<file path="src/rtl/fht_unload.sv">
// fht_unload: streams a finished FHT result out of the four fht_top RAM
// banks. Rows are read in bit-reversed address order, so the stream comes out
// in natural order. Each row is sent as bank 0..3, one word per handshake.
//
// state | meaning
// ------+---------------------------------------------------------------
// IDLE  | waiting for iSTART while iFHT_RDY is high
// FETCH | first row address on the bus, waiting RD_LAT cycles for data
// SEND  | streaming the row buffer; the next row is prefetched meanwhile
// DONE  | one-cycle completion pulse on oDONE
//
// The prefetch is safe only up to RD_LAT = 3. With that latency the next row
// is captured no later than the cycle of the current row's last transfer.
module fht_unload #(
    parameter int D_BIT  = 22,
    parameter int A_BIT  = 8,
    parameter int RD_LAT = 2
) (
    input  logic             iCLK,
    input  logic             iRESET,
    input  logic             iSTART,
    input  logic             iFHT_RDY,
    output logic [A_BIT-1:0] oADDR_RD_0,
    output logic [A_BIT-1:0] oADDR_RD_1,
    output logic [A_BIT-1:0] oADDR_RD_2,
    output logic [A_BIT-1:0] oADDR_RD_3,
    input  logic [D_BIT-1:0] iDATA_0,
    input  logic [D_BIT-1:0] iDATA_1,
    input  logic [D_BIT-1:0] iDATA_2,
    input  logic [D_BIT-1:0] iDATA_3,
    output logic [D_BIT-1:0] oDATA,
    output logic             oVALID,
    input  logic             iREADY,
    output logic             oLAST,
    output logic             oBUSY,
    output logic             oDONE
);

    typedef enum logic [1:0] {
        IDLE  = 2'd0,
        FETCH = 2'd1,
        SEND  = 2'd2,
        DONE  = 2'd3
    } state_t;

    localparam logic [A_BIT-1:0] ROW_MAX = '1;
    localparam logic [1:0]       LAT     = 2'(RD_LAT);

    state_t           state;
    state_t           state_next;

    logic [A_BIT-1:0] addr_cnt;   // row index currently on the read address bus
    logic [A_BIT-1:0] cur_row;    // row index held in the row buffer
    logic [1:0]       word_cnt;   // bank index of the word being offered
    logic [1:0]       lat_cnt;    // FETCH wait, counts down to capture
    logic [1:0]       pf_cnt;     // prefetch wait, counts down to capture
    logic             pf_pend;
    logic             pf_valid;

    logic [D_BIT-1:0] rd_data [4];
    logic [D_BIT-1:0] row_buf [4];
    logic [D_BIT-1:0] pf_buf  [4];

    logic             accept;
    logic             fetch_cap;
    logic             pf_cap;
    logic             xfer;
    logic             row_end;
    logic             final_row;
    logic             pf_more;
    logic [A_BIT-1:0] addr_rev;

    function automatic logic [A_BIT-1:0] bitrev(input logic [A_BIT-1:0] v);
        logic [A_BIT-1:0] r;
        for (int i = 0; i < A_BIT; i++) begin
            r[i] = v[A_BIT-1-i];
        end
        return r;
    endfunction

    assign rd_data[0] = iDATA_0;
    assign rd_data[1] = iDATA_1;
    assign rd_data[2] = iDATA_2;
    assign rd_data[3] = iDATA_3;

    assign addr_rev   = bitrev(addr_cnt);
    assign oADDR_RD_0 = addr_rev;
    assign oADDR_RD_1 = addr_rev;
    assign oADDR_RD_2 = addr_rev;
    assign oADDR_RD_3 = addr_rev;

    // State register.
    always_ff @(posedge iCLK) begin
        if (iRESET) begin
            state <= IDLE;
        end else begin
            state <= state_next;
        end
    end

    // Next-state logic, handshake decode and status outputs.
    always_comb begin
        state_next = state;
        accept     = 1'b0;
        fetch_cap  = 1'b0;
        xfer       = 1'b0;
        final_row  = (cur_row == ROW_MAX);
        pf_more    = (addr_cnt != ROW_MAX);
        pf_cap     = pf_pend && (pf_cnt == 2'd0);
        oVALID     = 1'b0;
        oBUSY      = 1'b1;
        oDONE      = 1'b0;
        case (state)
            IDLE: begin
                oBUSY  = 1'b0;
                accept = iSTART && iFHT_RDY;
                if (accept) begin
                    state_next = FETCH;
                end
            end
            FETCH: begin
                fetch_cap = (lat_cnt == 2'd0);
                if (fetch_cap) begin
                    state_next = SEND;
                end
            end
            SEND: begin
                oVALID = 1'b1;
                xfer   = iREADY;
                if (xfer && (word_cnt == 2'd3) && final_row) begin
                    state_next = DONE;
                end
            end
            DONE: begin
                oDONE      = 1'b1;
                state_next = IDLE;
            end
            default: begin
                state_next = IDLE;
            end
        endcase
        row_end = xfer && (word_cnt == 2'd3);
        oLAST   = oVALID && final_row && (word_cnt == 2'd3);
    end

    // Word select out of the row buffer.
    always_comb begin
        oDATA = row_buf[word_cnt];
    end

    // Address counter, latency timers, row and prefetch buffers.
    always_ff @(posedge iCLK) begin
        if (iRESET) begin
            addr_cnt <= '0;
            cur_row  <= '0;
            word_cnt <= 2'd0;
            lat_cnt  <= 2'd0;
            pf_cnt   <= 2'd0;
            pf_pend  <= 1'b0;
            pf_valid <= 1'b0;
            for (int b = 0; b < 4; b++) begin
                row_buf[b] <= '0;
                pf_buf[b]  <= '0;
            end
        end else begin
            if (accept) begin
                addr_cnt <= '0;
                cur_row  <= '0;
                word_cnt <= 2'd0;
                lat_cnt  <= LAT;
                pf_cnt   <= 2'd0;
                pf_pend  <= 1'b0;
                pf_valid <= 1'b0;
            end

            if ((state == FETCH) && (lat_cnt != 2'd0)) begin
                lat_cnt <= lat_cnt - 2'd1;
            end

            if (pf_pend && (pf_cnt != 2'd0)) begin
                pf_cnt <= pf_cnt - 2'd1;
            end

            if (pf_cap) begin
                pf_buf   <= rd_data;
                pf_valid <= 1'b1;
                pf_pend  <= 1'b0;
            end

            if (fetch_cap) begin
                row_buf  <= rd_data;
                word_cnt <= 2'd0;
                cur_row  <= addr_cnt;
                if (pf_more) begin
                    addr_cnt <= addr_cnt + 1'b1;
                    pf_pend  <= 1'b1;
                    pf_cnt   <= LAT;
                end
            end

            if (xfer) begin
                word_cnt <= word_cnt + 2'd1;
            end

            // Row hand-over; placed after the capture so these assignments win
            // when the prefetch lands in the same cycle and goes straight in.
            if (row_end && !final_row) begin
                if (pf_valid) begin
                    row_buf <= pf_buf;
                end else begin
                    row_buf <= rd_data;
                end
                pf_valid <= 1'b0;
                cur_row  <= addr_cnt;
                if (pf_more) begin
                    addr_cnt <= addr_cnt + 1'b1;
                    pf_pend  <= 1'b1;
                    pf_cnt   <= LAT;
                end
            end
        end
    end

endmodule
</file>
<file path="config.mk">
export PLATFORM = ihp-sg13g2
export DESIGN_NAME = fht_unload
export DESIGN_NICKNAME = d
export VERILOG_FILES = /design/src/rtl/fht_unload.sv
export SDC_FILE = /design/constraint.sdc
export NUM_CORES = 1
export LEC_CHECK = 0
export ABC_AREA = 0
export BUFFER_PORTS_ARGS = -buffer_cell sg13g2_buf_2
export CAP_MARGIN = 30
export CORE_AREA = 20 20 240 243
export CTS_BUF_LIST = sg13g2_buf_4
export CTS_CLUSTER_DIAMETER = 50
export DETAILED_ROUTE_END_ITERATION = 16
export DIE_AREA = 0 0 260 263
export PLACE_DENSITY = 0.66
export SYNTH_ARGS = -nofsm -noshare
export SYNTH_HDL_FRONTEND = slang
export SYNTH_SLANG_ARGS = --single-unit
</file>
<file path="constraint.sdc">
create_clock -name iCLK -period 1.65 [get_ports iCLK]
set_clock_uncertainty 0.2 [all_clocks]
set_input_delay 0.33 -clock iCLK [delete_from_list [all_inputs] [get_ports iCLK]]
set_output_delay 0.33 -clock iCLK [all_outputs]
set_load 0.02 [all_outputs]
</file>
-- Word-level counts from Yosys, hierarchy flattened
Index checks and enable logic that the tools add are counted.
- bits in registers: 202
- output and inout bits: 58
- logic and storage cells: 97
- add/sub/neg operators: 4
- order comparisons: 1
- equality and inequality tests: 9
- muxes and demuxes: 43
- bitwise operators: 1
- reductions and logical operators: 23
- operators with widths (cell ; count):
    two-way mux 88 bit ; 3
    two-way mux 8 bit ; 8
    binary-select mux 22 bit (select 2 bit) ; 1
    two-way mux 22 bit ; 2
    two-way mux 2 bit ; 14
    two-way mux 1 bit ; 14
    logical AND 1 bit ; 10
    nonzero test 2 bit ; 5
    adder 8 x 1 -> 8 bit (second input constant) ; 1
    equality test 8 bit (second input constant) ; 1
    != test 8 bit (second input constant) ; 1
    case mux 2 bit (4 select lines) ; 1
    equality test 2 bit (second input constant) ; 3
    zero test 2 bit ; 3
    != test 2 bit (second input constant) ; 3
    nonzero test 3 bit ; 2
    subtractor 2 x 1 -> 2 bit (second input constant) ; 2
    greater-or-equal comparator 3 bit (second input constant) ; 1
    inverter 2 -> 3 bit ; 1
    AND reduction 3 bit ; 1
    adder 2 x 1 -> 2 bit (second input constant) ; 1
    equality test 2 x 1 -> 1 bit (second input constant) ; 1
    OR reduction 2 bit ; 1
    zero test 1 bit ; 1

-- Logic depth before layout (Yosys ltp)
Gate-level depths: netlist of run 1.
- depth in word-level cells: 8
- gate-level depth with buffers: 10
- depth with buffers taken out: 6

-- Least setup slack after synthesis of run 1
No wires, ideal clock.
- kind: register to output
- start point: reg word_cnt[0]
- end point: out oDATA[10]
- arrival time: 0.972 ns
- required time: 1.120 ns
- path slack: 0.148 ns
- cell stages (with the launch flop): 4
- cells stage by stage: dfrbpq_1 -> buf_8 -> buf_1 -> mux4_1
- longest elaborated chain between the ends: 4
- RTL lines (element ; RTL line ; source):
    from (decl) ; 54 ; logic [1:0] word_cnt;
    from (signal assigned) ; 202 ; word_cnt <= word_cnt + 2'd1;
    inverter 2 -> 3 bit (not written as such) ; 148 ; oDATA = row_buf[word_cnt];
    binary-select mux 22 bit (select 2 bit) ; 148 ;
    two-way mux 22 bit (not written as such) (2 in series) ; 148 ;
    to (decl) ; 31 ; output logic [D_BIT-1:0] oDATA,
Every way passes these cells. The select of a mux whose other input is x is not followed.

-- Worst setup path in the final report of run 1
- start point: reg word_cnt[0]
- end point: out oDATA[12]
Same word-level chain as after synthesis.

==> results.toml, run 1 <==
[status]
outcome = "finished, violations left"
violations = "negative setup slack"

[floorplanning]
core_area_um2 = 48200
tap-cell-count = 0
dieArea_um2 = 68400
fp-row-count = 58
start_util = 0.397
die_w_um = 260
die_height_um = 263
io_pins = 151

[drt]
metal2Wirelength_um = 25300
drt_iter0_drc = 436
drt_pass1_iterations = 5
metal3_wirelength_um = 18700
vias = 9495
viasPerCell = 5.58
route.metal4.wl_um = 1260
drc = 0
routedWlPerCell_um = 26.6
routed_wl_um = 45300
ant_nets = 0

[worst_setup_path]
reg2reg_from = "word_cnt[0]"
regToRegSetupSlack_ps = 70
r2r-end = "state[0]"
cp_common_cell = "buf_16"
crit_slowest_cell = "mux4_1"
r2r_cells = 15
cp_cell_sequence = "buf_16 -> buf_16 -> mux4_1 -> buf_8"
end_kind = "output pin"
critPathMaxFanout = 6
arrival_ps = 1180
cp_data_required_time_ps = 1120
crit_path_start = "word_cnt[0]"
start_kind = "flip-flop"
crit_path_max_incr_delay_ps = 280
crit_type = "reg2out"

[finish]
diodes = 0
drive_gt1_frac = 0.179
finalInstanceArea_um2 = 25200
area_growth_pct = 31.9
fin_nets = 1769
fin_util = 0.523

[placed_design]
dpl-instance-area_um2 = 22200
gp_congestion = 0.564
dp_hpwl_um = 35800
portBuffers = 150

[global_route]
grt_pass1_wl_um = 67700
track_usage = 0.0850
grt_max_degree = 9
grt_overflow_total = 0
grt_pass1_vias = 9424
antenna_found_initial = 0

[synthesis]
yosysUniqueCellTypes = 31
synth_area_per_cell_um2 = 17.3
yosys_register_bits = 202
syn_inst = 1106
synth_warnings = 1
netlist_area_um2 = 19100
synthTopCellsByArea = "dfrbpq_1 (52%), o21ai_1 (9.2%), a21oi_1 (9.0%), nand2_1 (7.1%), or3_1 (6.0%)"
yosysTopAreaCell = "dfrbpq_1"
synth.top_cell.area_share = 0.517
ys_seq_area_frac = 0.517

[timing]
drv_slew = 0
setup_ws_ps = -61.3
finalHoldViolCount = 0
tightest_slew_ps = 300
period_share = 1.04
drv_fanout = 0
rsz0062_at_grt = "true"
final.setup.tns_ps = -626
clock.fmax_mhz = 584
period_minus_slack_ps = 1710
relSlewSlack = 0.880
setup-violations-final = 21

[clock_tree]
cts_root_buf = "buf_4"
clkLatencyLatePin_ps = 390
cts_made_buffers = 44
clkTransAtPathRegs_ps = 50
clock-sinks = 202
clock_path_buffers = 3
cts_tree = "built"
cts_htree_levels = 3

[run]
maxCapViolCount = 0

[min_path]
whs_endpoint = "state[0]"
hp-start = "iREADY"
hp-class = "in2reg"
hold_depth = 4

[power_and_ir_drop]
p_per_area_nw_per_um2 = 467
max-vdd-ir-drop_uv = 10100
total_power_mw = 11.8
leakage_nw = 1580
-- power breakdown --
part	switching [mW]	internal, mW
registers	0.208	7.28
logic	0.905	0.850
clock network	1.35	1.19
-- cells in the final DEF, fill, tap and decap left out, drive strengths merged --
master	n
buf	418
tiehi	202
dfrbpq	202
o21ai	193
a21oi	192
nand2	189
or3	90
dlygate4sd3	88
inv	34
mux4	22
nor2	19
a22oi	9
nand4	6
nand3	6
or2	6
nand2b	6
and2	5
nor2b	4
nand3b	3
a221oi	3
and3	2
nor3	2
and4	1
mux2	1
-- cells in the mapped netlist, drive strengths merged --
master	instances
dfrbpq	202
o21ai	193
a21oi	192
nand2	189
buf	134
or3	90
mux4	22
nor2	19
inv	10
a22oi	9
nand2b	6
nand3	6
nand4	6
or2	6
and2	5
nor2b	4
a221oi	3
nand3b	3
and3	2
nor3	2
and4	1
mux2	1
tiehi	1
-- what timing repair did --
action,CTS,global route
hold endpoints to repair,124,0
gates cloned,0,0
setup buffers,6,15
resized for setup,33,34
setup endpoints to repair,28,75
pin swaps,2,15
hold buffers,88,0
-- cells by family after synthesis --
| kind of cell | synth area share |
|---|---|
| buffers and inverters | 0.0865 |
| and+or+nand+nor | 0.161 |
| DFF | 0.517 |
| muxes | 0.0448 |
| AOI/OAI and AO/OA | 0.191 |
| other | 0.000379 |
-- layout make-up --
cell class                 count  area [um2]
fill                        2734       23000
sequential                   202        9900
multi-input combinational    759        7590
timing repair buffer         457        5300
tie                          202        1470
clock buffer                  49         711
clock inverter                24         205
inverter                      10        56.2
-- routing by layer --
metal / vias up / global-route usage / share of wire
Metal3: 183 / 0.126 / 0.41
Metal4: 3 / 0.000702 / 0.028
Metal1: 4992 / - / -
Metal5: - / 0 / 0.0014
Metal2: 4317 / 0.225 / 0.56
-- how the worst max path moves through the flow --
| stage | to | slack, ps | depth (start not counted) |
|---|---|---|---|
| 3_3_place_gp | row_buf[28] | 40 | 9 |
| 3_5_place_dp | row_buf[39] | -100 | 11 |
| 2_1_floorplan | oDATA[10] | 150 | 3 |
| 6_report | oDATA[12] | -60 | 4 |
| 5_1_grt | oLAST | -170 | 4 |
| 4_1_cts | oLAST | -90 | 4 |
-- through the flow --
step / std cells / worst slack (ps) / hold WS, ps
finish: 1703 / -61.3 / 40.3
global route: 1703 / -171 / 24.3
CTS: 1691 / -93.8 / 16.1
detailed placement: 1524 / -97.6 / 86.3
global placement: 1521 / 37.5 / 85.0
floorplan: 1307 / 148 / 76.8
-- critical path: cells and delay by family (launching register included) --
kind	cells	cell delay, ps
buffers and inverters	3	290
muxes	1	280
DFF	1	220
-- registers in the layout, indices dropped and copies added, names as in the netlist, 2 cells and up --
signal,flops
word_cnt,2
state,2
pf_cnt,2
row_buf,88
cur_row,8
lat_cnt,2
pf_buf,88
addr_cnt,8
No activity file was read; power rests on OpenSTA's default activity.
==> run 2, diff against run 1 <==
- ABC_AREA: 0 -> 1
- CORE_AREA: 20 20 240 243 -> 20 20 243 246
- DIE_AREA: 0 0 260 263 -> 0 0 263 266
==> results.toml, run 2 <==
[status]
outcome = "finished, violations left"
violations = "negative setup slack"

[power_and_ir_drop]
max-vdd-ir-drop_uv = 20900
pwr-share-seq = 0.624
p_int_mw = 9.58
combPwrFrac = 0.171
leakage_nw = 1600
p_per_area_nw_per_um2 = 450
p_clk_frac = 0.205
power.switching_mw = 2.60
switching_share = 0.213
total_power_mw = 12.2

[synthesis]
syn_inst = 1270
netlist_area_um2 = 19600
synth_warnings = 1
synth_area_per_cell_um2 = 15.4
synth_common_cells = "o21ai_1 (226), dfrbpq_1 (202), a21oi_1 (191)"
synthFlopType = "dfrbpq_1"
yosysMostFrequentCell = "o21ai_1"
ys_seq_area_frac = 0.505
yosysUniqueCellTypes = 30
yosys_register_bits = 202
yosysTopAreaCell = "dfrbpq_1"
synthTopCellsByArea = "dfrbpq_1 (51%), o21ai_1 (10%), a21oi_1 (8.8%), nand2_1 (6.7%), nand2b_1 (5.0%)"
synth.top_cell.area_share = 0.505

[finish]
finalInstanceArea_um2 = 27100
final_cell_mix = "o21ai_1 (226), tiehi (202), dfrbpq_1 (200)"
top_regs = "pf_buf x88, row_buf x88"
ff_latch_area_um2 = 9900
layout_commonest_cell = "o21ai_1"
diodes = 0
fillers = 2783
drive_gt1_frac = 0.277
fin_cells = 1885
fin_nets = 1950
fin_util = 0.545
area_growth_pct = 38.3
multi_input_area_um2 = 7930

[worst_setup_path]
start_kind = "flip-flop"
arrival_ps = 1330
cp_cell_sequence = "nor2b_2 -> buf_8 -> buf_2 -> a22oi_1 -> o21ai_1 -> buf_2"
cp_common_cell = "buf_2"
crit_slowest_cell = "dfrbpq_2"
crit_path_max_incr_delay_ps = 200
critPathMaxFanout = 6
cp_data_required_time_ps = 1120
regToRegSetupSlack_ps = -50
crit_type = "reg2out"
r2r_cells = 14
end_kind = "output pin"

[drt]
ant_nets = 0
drc = 0
routedWlPerCell_um = 24.2
viasPerCell = 5.36
drt_pass1_iterations = 4
vias = 10100
routed_wl_um = 45500
drt_iter0_drc = 566

[timing]
drv_fanout = 0
rsz0062_at_grt = "true"
period_share = 1.13
setup_ws_ps = -208
final.setup.tns_ps = -3830
hold_ws_ps = 47.6
finalHoldViolCount = 0
period_minus_slack_ps = 1860
tightest_slew_ps = 278
setup-violations-final = 70
relSlewSlack = 0.889
clock.fmax_mhz = 538
drv_slew = 0

[floorplanning]
die_w_um = 263
dieArea_um2 = 70000
die_height_um = 266
fp-row-count = 59
tap-cell-count = 0
io_pins = 151
core_area_um2 = 49700
start_util = 0.394

[clock_tree]
clkLatencyLatePin_ps = 380
clock-sinks = 202
cts_htree_levels = 3
cts_tree = "built"
clkTransAtPathRegs_ps = 50
clock_path_buffers = 3
cts_root_buf = "buf_4"
cts_made_buffers = 44

[placed_design]
place_ws_ps = -1.05
portBuffers = 150
gp_congestion = 0.572
dp_hpwl_um = 34800
placed_cells = 1676
dpl-instance-area_um2 = 22600

[min_path]
hold_depth = 5
hp-class = "in2reg"

[global_route]
grt_max_degree = 9
grt_overflow_total = 0
grt_pass1_vias = 10000
track_usage = 0.0826
grt_pass1_wl_um = 67400
antenna_found_initial = 0

[run]
maxCapViolCount = 0
[run 2: layer usage]
layer   GRT usage  vias up  wire length [um]
Metal5   0.000738        -               169
Metal4    0.00296        8              1690
Metal3      0.124      242             18800
Metal2      0.214     4535             24800
Metal1          -     5326                 -
[run 2: final timing paths]
check,from,end
setup / recovery,word_cnt[1],oDATA[6]
hold / removal,iREADY,state[0]
setup reg to reg,word_cnt[0],row_buf[85]
hold reg to reg,cur_row[6],cur_row[6]
[run 2: worst max-delay path: cells and delay by family, from the launching register on]
kind / cells / cell delay (ps)
DFF: 1 / 200
buffers and inverters: 3 / 310
and+or+nand+nor: 1 / 100
AOI/OAI and AO/OA: 2 / 350
[run 2: what timing repair did]
item,4_1_cts,5_1_grt
hold buffers,89,0
setup endpoints to repair,24,116
setup buffers,8,39
pin swaps,10,34
resized for setup,26,221
hold endpoints to repair,100,0
[run 2: cell families after synthesis]
group / count (synthesis) / synth area share
buffers and inverters: 235 / 0.112
other: 1 / 0.000371
xor gates and xnor gates: 3 / 0.00222
AOI/OAI and AO/OA: 453 / 0.216
and+or+nand+nor: 376 / 0.164
DFF: 202 / 0.505
[run 2: layout make-up]
cell class	instances	share of cell area
Sequential cell	202	0.365
Multi-Input combinational cell	832	0.293
Timing Repair Buffer	465	0.232
Tie cell	202	0.0541
Clock buffer	49	0.0263
Inverter	110	0.0226
Clock inverter	25	0.00730
[run 2: power by group through the flow]
stage / Combinational, mW / Sequential (mW) / Clock (mW)
floorplan: 1.11 / 7.59 / 0
global placement: 1.54 / 7.68 / 0
detailed placement: 1.57 / 7.69 / 0
CTS: 1.71 / 7.60 / 2.53
global route: 2.25 / 7.63 / 2.74
finish: 2.08 / 7.60 / 2.50
==> run 3, diff against run 2 <==
- CELL_PAD_IN_SITES_DETAIL_PLACEMENT: unset -> 0
- CELL_PAD_IN_SITES_GLOBAL_PLACEMENT: unset -> 2
- CORE_AREA: 20 20 243 246 -> 20 20 246 249
- DIE_AREA: 0 0 263 266 -> 0 0 266 269
- PLACE_DENSITY: 0.66 -> 0.9
==> results.toml, run 3 (same netlist as run 2, synthesis figures left out) <==
[worst_setup_path]
regToRegSetupSlack_ps = 50
crit_slowest_cell = "dfrbpq_2"
cp_data_required_time_ps = 1120
crit_path_max_incr_delay_ps = 230
reg2reg_from = "word_cnt[0]"
r2r_cells = 12
r2r-end = "row_buf[76]"
end_kind = "output pin"
arrival_ps = 1330
start_kind = "flip-flop"
critPathMaxFanout = 5
crit_type = "reg2out"
cp_cell_sequence = "nand2_2 -> inv_4 -> buf_16 -> buf_2 -> a22oi_1 -> o21ai_1 -> buf_2"
cp_common_cell = "buf_2"

[finish]
finalInstanceArea_um2 = 25500
drive_gt1_frac = 0.215
diodes = 0
fillers = 2963
multi_input_area_um2 = 7520
area_growth_pct = 30.2
top_regs = "pf_buf x88, row_buf x88"
layout_commonest_cell = "o21ai_1"
ff_latch_area_um2 = 9910
final_cell_mix = "o21ai_1 (226), tiehi (202), dfrbpq_1 (194)"
fin_nets = 1924
fin_cells = 1855

[power_and_ir_drop]
switching_share = 0.212
max-vdd-ir-drop_uv = 9880
p_per_area_nw_per_um2 = 466
combPwrFrac = 0.150
power.switching_mw = 2.53
p_clk_frac = 0.211
total_power_mw = 11.9
leakage_nw = 1690
p_int_mw = 9.36
pwr-share-seq = 0.638

[timing]
setup_ws_ps = -207
rsz0062_at_grt = "true"
tightest_slew_ps = 242
relSlewSlack = 0.904
drv_slew = 0
clock.fmax_mhz = 538
finalHoldViolCount = 0
drv_fanout = 0
setup-violations-final = 22
period_minus_slack_ps = 1860
period_share = 1.13

[drt]
drc = 0
ant_nets = 0
vias = 9774
route.metal4.wl_um = 611
metal3_wirelength_um = 19700
drt_pass1_iterations = 4
viasPerCell = 5.27
drt_iter0_drc = 427
routedWlPerCell_um = 23.9
metal2Wirelength_um = 23900
routed_wl_um = 44200

[global_route]
grt_overflow_total = 0
antenna_found_initial = 0
track_usage = 0.0798
grt_pass1_wl_um = 67400
grt_max_degree = 9
grt_pass1_vias = 9994

[placed_design]
gp_congestion = 0.511
portBuffers = 150
dpl-instance-area_um2 = 22700
placed_cells = 1679
dp_hpwl_um = 35000

[min_path]
whs_endpoint = "state[0]"
hp-class = "in2reg"
hold_depth = 5
hp-start = "iREADY"

[clock_tree]
cts_htree_levels = 3
cts_made_buffers = 43
cts_tree = "built"
clock-sinks = 202
cts_root_buf = "buf_4"
clock_path_buffers = 3
clkLatencyLatePin_ps = 390
clkTransAtPathRegs_ps = 60

[floorplanning]
die_w_um = 266
io_pins = 151
core_area_um2 = 50300
start_util = 0.389
tap-cell-count = 0
die_height_um = 269
dieArea_um2 = 71600
fp-row-count = 59

[status]
outcome = "finished, violations left"
violations = "negative setup slack"

[run]
maxCapViolCount = 0
run 3: what timing repair did:
action	CTS	global route
hold buffers	89	0
hold endpoints to repair	99	0
setup buffers	15	4
pin swaps	13	10
cloned	0	0
gates resized for setup	39	26
setup endpoints to repair	34	108
run 3: area by class of cell:
type / count / area share
clock buffer: 49 / 0.0279
multi-input combinational: 832 / 0.295
clock inverter: 20 / 0.00683
inverter: 110 / 0.0240
tie: 202 / 0.0575
timing repair buffer: 440 / 0.201
sequential: 202 / 0.389
run 3: worst max path at each step:
stage                       end   startpoint  cells past startpoint  slack, ps
finish                 oDATA[4]  word_cnt[0]                      7       -210
global route           oDATA[2]  word_cnt[0]                      7       -290
CTS                   oDATA[20]  word_cnt[0]                      6       -210
detailed placement   row_buf[9]       iREADY                     11       -260
global placement    row_buf[58]       iREADY                     10         40
floorplan             oDATA[10]  word_cnt[0]                      5        320
run 3: metal layers:
metal,global-route usage,vias to the layer above,part of all wire
Metal1,-,5263,-
Metal2,0.195,4405,0.54
Metal3,0.130,106,0.44
Metal4,0.000417,0,0.014
Metal5,0,-,0
run 3: metrics by stage:
| step | hold WS (ps) | setup TNS, ps | util | setup slack, ps |
|---|---|---|---|---|
| finish | 43.9 | -3260 | 0.507 | -207 |
| detailed placement | 92.3 | -3340 | 0.451 | -258 |
| CTS | 8.59 | -3780 | 0.505 | -206 |
| global placement | 89.5 | 0 | 0.451 | 38.0 |
| floorplan | 78.7 | 0 | - | 316 |
| global route | 4.84 | -6500 | 0.507 | -293 |
run 3: critical path: cells and delay by family, from the launching register on:
family                 cells  cell delay (ps)
buffers and inverters      4              340
DFF                        1              230
AOI/OAI and AO/OA          2              310
and+or+nand+nor            1               60
run 3: power groups by stage:
stage	Clock, mW	Sequential (mW)	Combinational, mW
3_5_place_dp	0	7.69	1.61
3_3_place_gp	0	7.68	1.58
6_report	2.51	7.59	1.79
2_1_floorplan	0	7.59	1.11
5_1_grt	2.75	7.61	1.97
4_1_cts	2.54	7.59	1.77
